<file path="config.mk">
export PLATFORM = ihp-sg13g2
export DESIGN_NAME = uart_alu_core
export DESIGN_NICKNAME = d
export VERILOG_FILES = /design/src/rtl/uart_alu_core.sv
export SDC_FILE = /design/constraint.sdc
export NUM_CORES = 1
export LEC_CHECK = 0
export BUFFER_PORTS_ARGS = -buffer_cell sg13g2_buf_2
export CAP_MARGIN = 10
export CORE_MARGIN = 22
export CORE_UTILIZATION = 50
export CTS_CLUSTER_DIAMETER = 120
export DETAILED_ROUTE_END_ITERATION = 12
export HOLD_SLACK_MARGIN = 0.03
export PLACE_DENSITY = 0.67
export SLEW_MARGIN = 0
export SYNTH_ARGS = -nofsm -noshare
export SYNTH_HDL_FRONTEND = slang
export SYNTH_SLANG_ARGS = --single-unit
</file>
<file path="constraint.sdc">
create_clock -name clk_i -period 4.5 [get_ports clk_i]
set_clock_uncertainty 0.15 [all_clocks]
set_input_delay 1.35 -clock clk_i [delete_from_list [all_inputs] [get_ports clk_i]]
set_output_delay 1.35 -clock clk_i [all_outputs]
set_load 0.005 [all_outputs]
</file>
<file path="src/rtl/uart_alu_core.sv">
`default_nettype none
// ============================================================================
// Module  : uart_alu_core
// Purpose : Packet-level command processor between the uart_rx and uart_tx
//           AXI-stream ports. It parses an opcode/reserved/length header,
//           then runs ECHO (passthrough), ADD or MUL (shift-add) over the
//           operand payload and streams the result bytes back, LSB first.
//           Malformed packets are drained and answered with a single 0xEE.
// Ports   : clk_i          - single clock
//           rst_ni         - asynchronous active-low reset
//           s_axis_t*      - byte stream in (from uart_rx)
//           m_axis_t*      - byte stream out (to uart_tx)
//           busy_o         - high whenever the core is not waiting for a header
//           err_o          - one-cycle pulse when a header is rejected
// Revision: 1.0 - initial release
// ============================================================================
module uart_alu_core #(
  parameter int DATA_WIDTH    = 8,
  parameter int OPERAND_WIDTH = 32,
  parameter int LEN_WIDTH     = 16
) (
  input  logic                  clk_i,
  input  logic                  rst_ni,
  input  logic [DATA_WIDTH-1:0] s_axis_tdata,
  input  logic                  s_axis_tvalid,
  output logic                  s_axis_tready,
  output logic [DATA_WIDTH-1:0] m_axis_tdata,
  output logic                  m_axis_tvalid,
  input  logic                  m_axis_tready,
  output logic                  busy_o,
  output logic                  err_o
);

  localparam int HB  = 2 + LEN_WIDTH / DATA_WIDTH;   // header bytes
  localparam int OB  = OPERAND_WIDTH / DATA_WIDTH;   // bytes per operand
  localparam int HCW = $clog2(HB + 1);
  localparam int OCW = $clog2(OB + 1);
  localparam int MCW = $clog2(OPERAND_WIDTH + 1);

  localparam logic [HCW-1:0]        HDR_LAST  = HCW'(HB - 1);
  localparam logic [HCW-1:0]        HDR_LEN0  = HCW'(2);
  localparam logic [OCW-1:0]        OPND_LAST = OCW'(OB - 1);
  localparam logic [MCW-1:0]        MUL_LAST  = MCW'(OPERAND_WIDTH - 1);
  localparam logic [LEN_WIDTH-1:0]  HB_L      = LEN_WIDTH'(HB);
  localparam logic [LEN_WIDTH-1:0]  OB_L      = LEN_WIDTH'(OB);
  localparam logic [LEN_WIDTH-1:0]  ONE_L     = LEN_WIDTH'(1);
  localparam logic [DATA_WIDTH-1:0] OP_ECHO   = DATA_WIDTH'(8'hEC);
  localparam logic [DATA_WIDTH-1:0] OP_ADD    = DATA_WIDTH'(8'h10);
  localparam logic [DATA_WIDTH-1:0] OP_MUL    = DATA_WIDTH'(8'h11);
  localparam logic [DATA_WIDTH-1:0] ERR_BYTE  = DATA_WIDTH'(8'hEE);

  typedef enum logic [2:0] {
    S_HDR, S_ECHO, S_OPND, S_MUL, S_RESULT, S_DRAIN, S_ERR
  } state_e;

  state_e                   state_q,    state_d;
  logic                     live_q,     live_d;     // low only until the first edge after reset
  logic [HCW-1:0]           hdr_idx_q,  hdr_idx_d;
  logic [DATA_WIDTH-1:0]    op_q,       op_d;
  logic [LEN_WIDTH-1:0]     len_q,      len_d;
  logic [LEN_WIDTH-1:0]     rem_q,      rem_d;      // payload bytes still to come
  logic [OCW-1:0]           byte_idx_q, byte_idx_d;
  logic [OPERAND_WIDTH-1:0] opnd_q,     opnd_d;
  logic [OPERAND_WIDTH-1:0] acc_q,      acc_d;
  logic [OPERAND_WIDTH-1:0] prod_q,     prod_d;
  logic                     first_q,    first_d;
  logic [MCW-1:0]           mul_cnt_q,  mul_cnt_d;

  // Little-endian byte assembly: each new byte enters at the top and the
  // register shifts right, so the first byte ends up in the LSBs.
  logic [LEN_WIDTH-1:0]     len_full;
  logic [LEN_WIDTH-1:0]     payload;
  logic [OPERAND_WIDTH-1:0] opnd_full;
  logic [OPERAND_WIDTH-1:0] prod_next;

  assign len_full  = (len_q >> DATA_WIDTH) |
                     (LEN_WIDTH'(s_axis_tdata) << (LEN_WIDTH - DATA_WIDTH));
  assign payload   = len_full - HB_L;
  assign opnd_full = (opnd_q >> DATA_WIDTH) |
                     (OPERAND_WIDTH'(s_axis_tdata) << (OPERAND_WIDTH - DATA_WIDTH));
  // In MUL, acc_q holds the shifting multiplicand and opnd_q the multiplier.
  assign prod_next = prod_q + (opnd_q[0] ? acc_q : '0);

  always_ff @(posedge clk_i or negedge rst_ni) begin
    if (!rst_ni) begin
      state_q    <= S_HDR;
      live_q     <= 1'b0;
      hdr_idx_q  <= '0;
      op_q       <= '0;
      len_q      <= '0;
      rem_q      <= '0;
      byte_idx_q <= '0;
      opnd_q     <= '0;
      acc_q      <= '0;
      prod_q     <= '0;
      first_q    <= 1'b0;
      mul_cnt_q  <= '0;
    end else begin
      state_q    <= state_d;
      live_q     <= live_d;
      hdr_idx_q  <= hdr_idx_d;
      op_q       <= op_d;
      len_q      <= len_d;
      rem_q      <= rem_d;
      byte_idx_q <= byte_idx_d;
      opnd_q     <= opnd_d;
      acc_q      <= acc_d;
      prod_q     <= prod_d;
      first_q    <= first_d;
      mul_cnt_q  <= mul_cnt_d;
    end
  end

  always_comb begin
    state_d       = state_q;
    live_d        = 1'b1;
    hdr_idx_d     = hdr_idx_q;
    op_d          = op_q;
    len_d         = len_q;
    rem_d         = rem_q;
    byte_idx_d    = byte_idx_q;
    opnd_d        = opnd_q;
    acc_d         = acc_q;
    prod_d        = prod_q;
    first_d       = first_q;
    mul_cnt_d     = mul_cnt_q;
    s_axis_tready = 1'b0;
    m_axis_tdata  = '0;
    m_axis_tvalid = 1'b0;
    err_o         = 1'b0;
    busy_o        = (state_q != S_HDR);

    unique case (state_q)
      S_HDR: begin
        s_axis_tready = live_q;
        if (s_axis_tvalid && live_q) begin
          if (hdr_idx_q == '0)       op_d  = s_axis_tdata;
          if (hdr_idx_q >= HDR_LEN0) len_d = len_full;
          if (hdr_idx_q == HDR_LAST) begin
            hdr_idx_d  = '0;
            rem_d      = payload;
            byte_idx_d = '0;
            first_d    = 1'b1;
            if (op_q == OP_ECHO && len_full > HB_L) begin
              state_d = S_ECHO;
            end else if (op_q == OP_ECHO && len_full == HB_L) begin
              state_d = S_HDR;
            end else if ((op_q == OP_ADD || op_q == OP_MUL) && len_full > HB_L &&
                         (payload % OB_L) == '0) begin
              state_d = S_OPND;
            end else begin
              err_o   = 1'b1;
              state_d = (len_full > HB_L) ? S_DRAIN : S_ERR;
            end
          end else begin
            hdr_idx_d = hdr_idx_q + HCW'(1);
          end
        end
      end

      S_ECHO: begin
        m_axis_tdata  = s_axis_tdata;
        m_axis_tvalid = s_axis_tvalid;
        s_axis_tready = m_axis_tready;
        if (s_axis_tvalid && m_axis_tready) begin
          rem_d = rem_q - ONE_L;
          if (rem_q == ONE_L) state_d = S_HDR;
        end
      end

      S_OPND: begin
        s_axis_tready = 1'b1;
        if (s_axis_tvalid) begin
          opnd_d = opnd_full;
          rem_d  = rem_q - ONE_L;
          if (byte_idx_q == OPND_LAST) begin
            byte_idx_d = '0;
            first_d    = 1'b0;
            if (first_q || op_q == OP_ADD) begin
              acc_d   = first_q ? opnd_full : acc_q + opnd_full;
              state_d = (rem_q == ONE_L) ? S_RESULT : S_OPND;
            end else begin
              prod_d    = '0;
              mul_cnt_d = '0;
              state_d   = S_MUL;
            end
          end else begin
            byte_idx_d = byte_idx_q + OCW'(1);
          end
        end
      end

      S_MUL: begin
        prod_d    = prod_next;
        acc_d     = acc_q << 1;
        opnd_d    = opnd_q >> 1;
        mul_cnt_d = mul_cnt_q + MCW'(1);
        if (mul_cnt_q == MUL_LAST) begin
          acc_d     = prod_next;
          mul_cnt_d = '0;
          // rem_q already reached zero if the operand just multiplied was the last.
          state_d   = (rem_q == '0) ? S_RESULT : S_OPND;
        end
      end

      S_RESULT: begin
        m_axis_tvalid = 1'b1;
        m_axis_tdata  = acc_q[DATA_WIDTH-1:0];
        if (m_axis_tready) begin
          acc_d      = acc_q >> DATA_WIDTH;
          byte_idx_d = byte_idx_q + OCW'(1);
          if (byte_idx_q == OPND_LAST) begin
            byte_idx_d = '0;
            state_d    = S_HDR;
          end
        end
      end

      S_DRAIN: begin
        s_axis_tready = 1'b1;
        if (s_axis_tvalid) begin
          rem_d = rem_q - ONE_L;
          if (rem_q == ONE_L) state_d = S_ERR;
        end
      end

      S_ERR: begin
        m_axis_tvalid = 1'b1;
        m_axis_tdata  = ERR_BYTE;
        if (m_axis_tready) state_d = S_HDR;
      end

      default: state_d = S_HDR;
    endcase
  end

endmodule
`default_nettype wire

</file>
==> results.txt, run 1 <==
----------------------------------------------------
[Global routing]
  Via count of the first global-routing pass ... 11800
  Combined global-route utilization of all metal layers ... roughly a tenth
  Largest net degree at the start of global routing ... 17
  Wire length of the first global-routing pass ... about 77000 um
  Sum of overflow across all layers after global routing ... 0
  Initial antenna violation count ... 0

[Timing]
  Crit share post-route ... 94.0%
  Final setup violating endpoints ... 0
  Pins over their fanout limit ... 1
  Endpoints failing hold ... 0
  Setup Total Neg Slack ... 0 ns
  Max-slew violation count ... 0
  Maximum frequency from static timing analysis ... 236 MHz
  Final hold slack ... 0.128 ns
  Least setup slack across all paths after layout ... 0.269 ns
  Worst Tran Pin Value ... 0.794 ns
  RSZ-0062 raised after global routing ... no
  Relative slew slack ... 68.3%
  Time the final worst path needs with I/O delays and setup ... 4.23 ns

[Power]
  Maximum vdd ir drop ... 6.09 mV
  Static power due to leakage ... roughly 1400 nW
  PwrDens ... 346 nW/um^2
  Total power ... 8.18 mW

[Yosys]
  Post-synthesis cell type with the largest combined area ... sg13g2_dfrbpq_1
  Predominant post-synthesis flop cell ... sg13g2_dfrbpq_1
  Count of unique library cells instantiated by Yosys ... 36
  Synth Cell Area ... ~23000 um^2
  Yosys warnings ... 1
  Sequential area share after synthesis ... a little under a third
  Cell count after synthesis ... 1783
  Top-area cell type share of the netlist area ... 31.3%
  Synthesized Nets ... 1795
  Cell types occupying the most area after synthesis ... sg13g2_dfrbpq_1 (31%), sg13g2_o21ai_1 (9.6%), sg13g2_nand2_1 (5.9%)
  Commonest cells in the synthesized netlist ... sg13g2_o21ai_1 (240), sg13g2_nand2_1 (184), sg13g2_nor2_1 (180), sg13g2_buf_1 (165), sg13g2_dfrbpq_1 (145)
  Cell with the most instances after synthesis ... sg13g2_o21ai_1
  Average size of a mapped cell ... roughly 13 um^2
  Register bit total from synthesis ... 145

[Clock network]
  Count of buffers added by post-CTS timing repair for setup ... 0
  # clock sinks ... around 150
  # resized after CTS ... 0
  Largest buffer count on any clock path ... 3
  Clock tree root buffer cell ... sg13g2_buf_8
  Hold buffer count at CTS ... 0
  H-tree depth ... 5
  CTS Buf Count ... roughly 50
  CTS clock-pin slew for the worst setup and hold paths ... about 0.03 ns
  Later-pin clock latency in the skew report ... approximately 0.38 ns
  TritonCTS clock tree ... done

[Floorplanning]
  Die width ... roughly 260 um
  Floorplan row count ... 56
  Top Ports ... 24
  Area of the die ... 66000 um^2
  Die extent in y ... between 200 and 300 um
  Starting utilization of the core area ... ~50%
  Core region area ... 45000 um^2
  Taps Inserted ... 0

[Final layout]
  Syn-to-layout area delta ... 4.14%
  Share of cells above drive strength 1 ... 4.47%
  Antenna Cells ... 0
  Fill cell instance count of the final layout ... 2665
  Final #Nets ... 1812
  Final standard cell utilization of the core ... around 52%
  Area of the multi-input gates ... 13000 um^2
  Register cell area after layout ... 7100 um^2

[Worst setup path]
  Cell with the most instances on the worst path ... sg13g2_nor2_1
  Cell with the biggest individual delay on the critical path ... sg13g2_nor2b_1
  Critical path required time ... 3.00 ns
  Crit path largest cell delay ... 0.15 ns
  Buffers & Inverters on Critical Path ... 2
  Kind of cell adding the most delay to the critical path ... simple AND/OR/NAND/NOR gates
  Element type at the critical path start ... primary input
  Beginning of the worst register-to-register path ... opnd_q[0]$_DFFE_PN0P_
  Cell chain of the critical path ... buf_2 > nor3_1 > nor2b_1 > nand2b_1 > nor2_1 > nand2b_1 > nor2_1 > nand2b_1 > nor2_1 > a21oi_1 > nor2_1 > and2_1 > buf_2
  Critical Path Sink Type ... output pin
  Worst setup path class ... in -> out
  Beginning of the critical path ... s_axis_tdata[0]
  Data arrival time of the worst path ... 2.73 ns
  Largest fanout of any net on the critical path ... 3

[Detailed routing]
  First-pass iteration count of the detailed router ... 5
  Via count ... 12300
  Post-detailed-route DRC marker count ... 0
  Total detailed-routing wirelength ... 48200 um
  Starting DRC count in detailed routing ... between 600 and 700
  Average via count per standard cell ... 6.77
  Number of antenna-violating nets in the routed design ... 0
  Routed wirelength normalized by instance count ... 26.6 um

[Placement]
  Routability cong. ... 0.472
  Dpl hpwl ... 36800 um
  Input/output buffers ... 23
  Worst slack after detailed placement ... 0.308 ns

[Hold path]
  Min-delay worst type ... reg -> reg
  Startpoint of the tightest hold check path ... byte_idx_q[2]$_DFFE_PN0P_

[Run status]
  Violations in the final reports ... fanout limit
  Run status ... finished with violations

[Flow run]
  Maximum capacitance violations ... 0

----------------------------------------------------
cell families (layout without fill, tap and decap cells):
group	count (synthesis)	after routing	synth area share, %
simple gates	674	674	25.1
mux	33	33	2.64
flops	145	145	31.3
buf+inv	307	337	11.2
xor+xnor	116	116	7.42
compound gates	507	507	22.2
other cells	1	1	0.0320
cells in the final DEF, fill, tap and decap left out, drive strengths merged, types with 32 or more instances in the layout:
cell type,count
inv,84
a21o,43
mux2,33
nor2,180
and2,46
dfrbpq,145
xor2,37
nand3,51
o21ai,240
xnor2,79
a21oi,139
a22oi,55
buf,253
nand2b,32
nor3,52
nand2,185
worst register-to-register path: cells and delay by family, from the launching register on:
family / cells / stage delay [ns]
AND/OR/NAND/NOR: 7 / 0.79
flip-flops: 1 / 0.26
AO/OA/AOI/OAI: 7 / 1.70
buffers and inverters: 2 / 0.49
report_power, final:
part / internal, mW / switching, mW
sequential: 2.57 / 0.475
clock: 1.06 / 0.502
combinational: 1.41 / 2.16
routing by layer:
layer | vias to the layer above | global-route usage (%) | wire length [um]
Metal4 | 5 | 0.213 | 1870
Metal2 | 5702 | 24.2 | 25200
Metal3 | 370 | 15.1 | 21100
Metal1 | 6189 | - | -
Metal5 | - | 0 | 33
registers in the layout, summed over array words and instances, names as in the netlist:
signal / count
hdr_idx_q: 3
mul_cnt_q: 6
opnd_q: 32
first_q: 1
prod_q: 32
op_q: 8
byte_idx_q: 3
acc_q: 32
state_q: 3
rem_q: 16
len_q: 8
live_q: 1
final timing paths:
| kind | cells after the start | to | slack [ns] |
|---|---|---|---|
| max | 13 | err_o | 0.27 |
| min | 1 | byte_idx_q[2]$_DFFE_PN0P_ | 0.13 |
| max reg2reg | 16 | acc_q[31]$_DFFE_PN0P_ | 1.00 |
| min reg2reg | 1 | byte_idx_q[2]$_DFFE_PN0P_ | 0.13 |
| max in group asynchronous | 4 | acc_q[7]$_DFFE_PN0P_ | 2.30 |
| min in group asynchronous | 2 | op_q[2]$_DFFE_PN0P_ | 1.29 |
final cells by class:
class | instances | area share, %
repair buffers | 204 | 6.45
tie cells | 1 | 0.0307
clock inverters | 15 | 0.346
inverters | 69 | 1.60
flip-flops and latches | 145 | 30.1
multi-input cells | 1330 | 55.1
clock buffers | 49 | 6.37
metrics by stage:
step                cell area [um^2]  cells
detailed placement             22000   1749
global placement               22000   1749
global route                   23600   1813
finish                         23600   1813
floorplan                      22700   1783
CTS                            23600   1813
Note: power is estimated with default switching activity, not from simulation.
==> run 2, diff against run 1 <==
--- a/config.mk
+++ b/config.mk
@@ -5,6 +5,7 @@
 export SDC_FILE = /design/constraint.sdc
 export NUM_CORES = 1
 export LEC_CHECK = 0
+export ABC_AREA = 1
 export BUFFER_PORTS_ARGS = -buffer_cell sg13g2_buf_2
 export CAP_MARGIN = 10
 export CORE_MARGIN = 22
==> results.txt, run 2 <==
----------------------------------------------------
[Worst setup path]
  Beginning of the worst register-to-register path ... opnd_q[0]$_DFFE_PN0P_
  Element type at the critical path start ... primary input
  Worst reg2reg setup slack ... 0.64 ns
  RR Endpoint ... acc_q[31]$_DFFE_PN0P_
  Data arrival time of the worst path ... 2.67 ns
  Worst setup path class ... in -> out
  Critical path required time ... 3.00 ns
  Largest fanout of any net on the critical path ... 7
  Critical Path Sink Type ... output pin
  Worst-case reg-to-reg path depth ... 43

[Final layout]
  Fill cell instance count of the final layout ... 2256
  Most common library cell in the layout ignoring fill and taps ... sg13g2_nand2_1
  Final cell count without fillers ... between 1500 and 2000
  Final #Nets ... around 1700
  Commonest non-fill, non-tap cells in the layout ... sg13g2_nand2_1 (365), sg13g2_inv_1 (230), sg13g2_o21ai_1 (201)
  Share of cells above drive strength 1 ... about 6.7%
  Largest registers in the final layout ... acc_q: 32 flops, opnd_q: 32 flops, prod_q: 32 flops
  Antenna Cells ... 0
  Syn-to-layout area delta ... 10.1%

[Clock network]
  Hold buffer count at CTS ... 0
  # resized after CTS ... 0
  CTS Buf Count ... 49
  Later-pin clock latency in the skew report ... 0.37 ns
  # clock sinks ... approximately 150
  CTS clock-pin slew for the worst setup and hold paths ... 0.03 ns
  Count of buffers added by post-CTS timing repair for setup ... 0
  H-tree depth ... 5
  TritonCTS clock tree ... done
  Clock tree root buffer cell ... sg13g2_buf_8
  Largest buffer count on any clock path ... 3

[Flow run]
  Maximum capacitance violations ... 0

[Run status]
  Violations in the final reports ... fanout limit
  Run status ... finished with violations

[Yosys]
  Synthesized Nets ... 1568
  Top-area cell type share of the netlist area ... 37.7%
  Cell types occupying the most area after synthesis ... sg13g2_dfrbpq_1 (38%), sg13g2_nand2_1 (14%), sg13g2_o21ai_1 (9.7%)
  Predominant post-synthesis flop cell ... sg13g2_dfrbpq_1
  Cell count after synthesis ... roughly 1600
  Register bit total from synthesis ... between 100 and 150
  Count of unique library cells instantiated by Yosys ... 33
  Sequential area share after synthesis ... 37.7%
  Average size of a mapped cell ... 12.1 um^2
  Post-synthesis cell type with the largest combined area ... sg13g2_dfrbpq_1
  Synth Cell Area ... about 19000 um^2
  Yosys warnings ... 1
  Commonest cells in the synthesized netlist ... sg13g2_nand2_1 (365), sg13g2_inv_1 (215), sg13g2_o21ai_1 (201), sg13g2_dfrbpq_1 (145), sg13g2_a21oi_1 (118)
  Cell with the most instances after synthesis ... sg13g2_nand2_1

[Placement]
  Input/output buffers ... 23
  Routability cong. ... 0.499
  Placed Cells incl. Taps ... 1616
  Worst slack after detailed placement ... ~0.37 ns
  Dpl hpwl ... between 30000 and 40000 um

[Detailed routing]
  Routed Metal2 length ... between 20000 and 25000 um
  Starting DRC count in detailed routing ... 694
  Total detailed-routing wirelength ... 41100 um
  Average via count per standard cell ... about 6.3
  WL Metal3 ... 18500 um
  First-pass iteration count of the detailed router ... 5
  Number of antenna-violating nets in the routed design ... 0
  Metal4 WL ... about 1900 um
  Via count ... 10600
  Routed wirelength normalized by instance count ... ~24 um
  Post-detailed-route DRC marker count ... 0

[Floorplanning]
  Area of the die ... 56700 um^2
  Floorplan row count ... 51
  Starting utilization of the core area ... approximately half
  Die extent in y ... 238 um
  Core region area ... 37400 um^2
  Top Ports ... 24
  Taps Inserted ... 0
  Die width ... between 200 and 250 um

[Timing]
  Time the final worst path needs with I/O delays and setup ... approximately 4.2 ns
  Setup Total Neg Slack ... 0 ns
  Final setup violating endpoints ... 0
  Final hold slack ... 0.121 ns
  Pins over their fanout limit ... 1
  Least setup slack across all paths after layout ... ~0.33 ns
  Worst Tran Pin Value ... ~0.51 ns
  Endpoints failing hold ... 0
  Relative slew slack ... 79.6%
  Maximum frequency from static timing analysis ... between 200 and 250 MHz
  Crit share post-route ... 92.7%
  Max-slew violation count ... 0
  RSZ-0062 raised after global routing ... no

[Power]
  Seq pwr share ... 36.8%
  PwrDens ... between 300 and 400 nW/um^2
  Maximum vdd ir drop ... 28.7 mV
  Switching power summed over all nets ... 3.06 mW
  Combinational Power Share ... about 43%
  Power share of the clock group ... between 10% and 20%
  Internal portion of total power ... 4.83 mW
  Net switching fraction of the power ... 38.8%
  Static power due to leakage ... 1130 nW

[Hold path]
  Endpoint of the worst hold path ... mul_cnt_q[5]$_DFFE_PN0P_
  Min-delay worst type ... reg -> reg
  Startpoint of the tightest hold check path ... mul_cnt_q[5]$_DFFE_PN0P_
  Hold Path Depth ... 2

[Global routing]
  Via count of the first global-routing pass ... about 10000
  Wire length of the first global-routing pass ... approximately 65000 um
  Sum of overflow across all layers after global routing ... 0
  Initial antenna violation count ... 0
  Largest net degree at the start of global routing ... 17
  Combined global-route utilization of all metal layers ... approximately a tenth

----------------------------------------------------
==> run 2: cell count changes after synthesis, sizes merged, moves of 30 or more <==
cell   delta
and2     -43
mux2     -30
buf     -171
xor2     -31
o21ai    -39
a21o     -33
nor2     -76
nand2   +212
inv     +152
xnor2    -63
==> run 2: stage by stage <==
step | cell area, um^2 | power (mW) | util (%)
floorplan | 18800 | 5.44 | -
finish | 20700 | 7.88 | 55.5
detailed placement | 19100 | 6.28 | 51.2
global placement | 19100 | 6.21 | 51.2
global route | 20700 | 8.46 | 55.5
CTS | 20700 | 7.86 | 55.5
==> run 2: layout make-up <==
class / count / area [um^2] / area share (%)
Clock buffer: 49 / 1500 / 7.26
Tie cell: 1 / 7.26 / 0.0350
Inverter: 221 / 1220 / 5.89
Timing Repair Buffer: 127 / 963 / 4.65
Clock inverter: 15 / 81.6 / 0.394
Multi-Input combinational cell: 1122 / 9850 / 47.5
Sequential cell: 145 / 7100 / 34.3
==> run 2: worst max-delay path by stage <==
stage / to / slack (ns) / start / depth (start not counted)
after global placement: err_o / 0.41 / s_axis_tdata[0] / 15
after global routing: err_o / 0.16 / s_axis_tdata[0] / 15
after detailed placement: err_o / 0.37 / s_axis_tdata[0] / 15
after CTS: err_o / 0.36 / s_axis_tdata[0] / 15
final: err_o / 0.33 / s_axis_tdata[0] / 15
after floorplan: err_o / 0.62 / s_axis_tdata[0] / 14
==> run 2: power groups by stage <==
stage / Sequential [mW] / Combinational, mW / Clock, mW
floorplan: 2.74 / 2.69 / 0
global placement: 2.91 / 3.30 / 0
detailed placement: 2.92 / 3.36 / 0
CTS: 2.91 / 3.38 / 1.57
global route: 2.96 / 3.86 / 1.64
finish: 2.90 / 3.42 / 1.56
==> run 2: logic make-up after synthesis <==
family / synth area share [%]
AOI/OAI and AO/OA: 20.2
xor gates and xnor gates: 1.70
buffers and inverters: 9.92
DFF: 37.7
muxes: 0.289
other: 0.0386
and+or+nand+nor: 30.1
==> run 2: worst max-delay path: stages <==
cell and delay (ns):
sg13g2_buf_2 0.10, sg13g2_nor2_1 0.10, sg13g2_inv_1 0.07, sg13g2_nor2_1 0.09
sg13g2_nand2_1 0.11, sg13g2_nor2_1 0.14, sg13g2_nand2_1 0.10, sg13g2_nor2_1 0.07
sg13g2_inv_1 0.06, sg13g2_nor2_1 0.08, sg13g2_nand2_1 0.10, sg13g2_nand2_1 0.05
sg13g2_o21ai_1 0.09, sg13g2_nor2b_1 0.07, sg13g2_buf_2 0.09
==> run 2: metal layers <==
layer	vias up	global-route usage [%]	share of wire, %
Metal1	5434	-	-
Metal2	4840	23.8	50
Metal3	298	15.3	45
Metal4	2	0.0383	4.7
Metal5	-	0	0.034
==> run 3, diff against run 2 <==
==> constraint.sdc (replaced) <==
create_clock -name clk_i -period 4.5 [get_ports clk_i]
set_clock_uncertainty 0.15 [all_clocks]
set_input_delay 1.35 -clock clk_i [delete_from_list [all_inputs] [get_ports clk_i]]
set_output_delay 1.35 -clock clk_i [all_outputs]
set_load 0.1 [all_outputs]
==> results.txt, run 3 (synthesis results as in run 2) <==
----------------------------------------------------
[Floorplanning]
  Top Ports ... 24
  Die extent in y ... 238 um
  Taps Inserted ... 0
  Core region area ... roughly 37000 um^2
  Floorplan row count ... 51
  Die width ... between 200 and 250 um
  Starting utilization of the core area ... 50.4%
  Area of the die ... 56700 um^2

[Placement]
  Worst slack after detailed placement ... 0.217 ns
  Routability cong. ... 0.507
  Dpl hpwl ... 32500 um
  Input/output buffers ... 23

[Final layout]
  Most common library cell in the layout ignoring fill and taps ... sg13g2_nand2_1
  Largest registers in the final layout ... acc_q: 32 flops, opnd_q: 32 flops, prod_q: 32 flops
  Share of cells above drive strength 1 ... 6.66%
  Final #Nets ... around 1700
  Antenna Cells ... 0
  Commonest non-fill, non-tap cells in the layout ... sg13g2_nand2_1 (365), sg13g2_inv_1 (230), sg13g2_o21ai_1 (201)
  Fill cell instance count of the final layout ... 2198
  Syn-to-layout area delta ... 10.2%

[Power]
  Seq pwr share ... 35.9%
  Static power due to leakage ... 1140 nW
  Net switching fraction of the power ... just over 40%
  Power share of the clock group ... 19.3%
  Combinational Power Share ... 44.8%
  PwrDens ... slightly below 400 nW/um^2
  Maximum vdd ir drop ... 9.32 mV
  Internal portion of total power ... 4.83 mW
  Switching power summed over all nets ... around 3.3 mW

[Timing]
  Setup Total Neg Slack ... 0 ns
  Max-slew violation count ... 0
  Crit share post-route ... a little over nine tenths
  Time the final worst path needs with I/O delays and setup ... around 4.3 ns
  RSZ-0062 raised after global routing ... no
  Pins over their fanout limit ... 1
  Relative slew slack ... 77.8%
  Endpoints failing hold ... 0
  Worst Tran Pin Value ... around 0.56 ns
  Final setup violating endpoints ... 0
  Least setup slack across all paths after layout ... 0.236 ns
  Maximum frequency from static timing analysis ... 235 MHz

[Global routing]
  Combined global-route utilization of all metal layers ... a little under a tenth
  Initial antenna violation count ... 0
  Wire length of the first global-routing pass ... ~65000 um
  Via count of the first global-routing pass ... 10300
  Largest net degree at the start of global routing ... 17
  Sum of overflow across all layers after global routing ... 0

[Clock network]
  # resized after CTS ... 0
  Clock tree root buffer cell ... sg13g2_buf_8
  Later-pin clock latency in the skew report ... 0.37 ns
  TritonCTS clock tree ... done
  Count of buffers added by post-CTS timing repair for setup ... 0
  # clock sinks ... 145
  Largest buffer count on any clock path ... 3
  Hold buffer count at CTS ... 0
  CTS Buf Count ... 49
  H-tree depth ... 5
  CTS clock-pin slew for the worst setup and hold paths ... 0.03 ns

[Detailed routing]
  Post-detailed-route DRC marker count ... 0
  Total detailed-routing wirelength ... 41100 um
  Average via count per standard cell ... 6.21
  WL Metal3 ... 18500 um
  Number of antenna-violating nets in the routed design ... 0
  Routed Metal2 length ... 21100 um
  Routed wirelength normalized by instance count ... about 24 um
  First-pass iteration count of the detailed router ... 4
  Via count ... 10400
  Metal4 WL ... 1530 um
  Starting DRC count in detailed routing ... about 580

[Worst setup path]
  Critical Path Sink Type ... output pin
  Element type at the critical path start ... primary input
  Largest fanout of any net on the critical path ... 7
  Critical path required time ... 3.00 ns
  Worst setup path class ... in -> out
  Beginning of the worst register-to-register path ... opnd_q[0]$_DFFE_PN0P_
  Data arrival time of the worst path ... between 2 and 3 ns
  Worst reg2reg setup slack ... about 0.64 ns
  Worst-case reg-to-reg path depth ... 43
  RR Endpoint ... acc_q[31]$_DFFE_PN0P_

[Hold path]
  Endpoint of the worst hold path ... mul_cnt_q[5]$_DFFE_PN0P_
  Startpoint of the tightest hold check path ... mul_cnt_q[5]$_DFFE_PN0P_
  Hold Path Depth ... 2
  Min-delay worst type ... reg -> reg

[Flow run]
  Maximum capacitance violations ... 0

[Run status]
  Violations in the final reports ... fanout limit
  Run status ... finished with violations

----------------------------------------------------
run 3: critical path, stage by stage:
cell            delay, ns
sg13g2_buf_2         0.10
sg13g2_nor2_1        0.10
sg13g2_inv_1         0.08
sg13g2_nor2_1        0.09
sg13g2_nand2_1       0.11
sg13g2_nor2_1        0.14
sg13g2_nand2_1       0.09
sg13g2_nor2_1        0.07
sg13g2_inv_1         0.06
sg13g2_nor2_1        0.08
sg13g2_nand2_1       0.10
sg13g2_nand2_1       0.05
sg13g2_o21ai_1       0.08
sg13g2_nor2b_1       0.07
sg13g2_buf_4         0.18
run 3: power groups by stage:
stage	sequential, mW	clock, mW	combinational, mW
after CTS	2.91	1.56	3.59
final	2.90	1.56	3.63
after detailed placement	2.92	0	3.57
after global placement	2.91	0	3.51
after floorplan	2.74	0	2.89
after global routing	2.96	1.63	4.07
run 3: worst max-delay path by stage:
stage	startpoint	end	slack (ns)
6_report	s_axis_tdata[0]	err_o	0.24
5_1_grt	s_axis_tdata[0]	err_o	0.02
4_1_cts	s_axis_tdata[0]	err_o	0.21
3_5_place_dp	s_axis_tdata[0]	err_o	0.22
3_3_place_gp	s_axis_tdata[0]	err_o	0.29
2_1_floorplan	s_axis_tdata[0]	err_o	0.06
run 3: area by class of cell:
type	instances	area, um^2	share of cell area [%]
inverters	221	1220	5.88
multi-input cells	1122	9850	47.5
clock inverters	15	81.6	0.393
repair buffers	129	983	4.74
clock buffers	49	1500	7.25
flip-flops and latches	145	7100	34.2
tie cells	1	7.26	0.0350
run 3: per-layer routing:
layer | global-route usage [%] | vias up | part of all wire (%)
Metal1 | - | 5450 | -
Metal2 | 23.5 | 4741 | 51
Metal3 | 15.5 | 249 | 45
Metal4 | 0.0765 | 0 | 3.7
Metal5 | 0 | - | 0
run 3: through the flow:
step,utilization (%),cells,area [um^2],power [mW],hold slack [ns]
after global placement,51.3,1618,19200,6.42,0.109
after CTS,55.5,1682,20700,8.06,0.128
after global routing,55.5,1682,20800,8.67,0.134
after floorplan,-,1556,18800,5.63,0.0963
after detailed placement,51.3,1618,19200,6.49,0.121
final,55.5,1682,20800,8.09,0.125
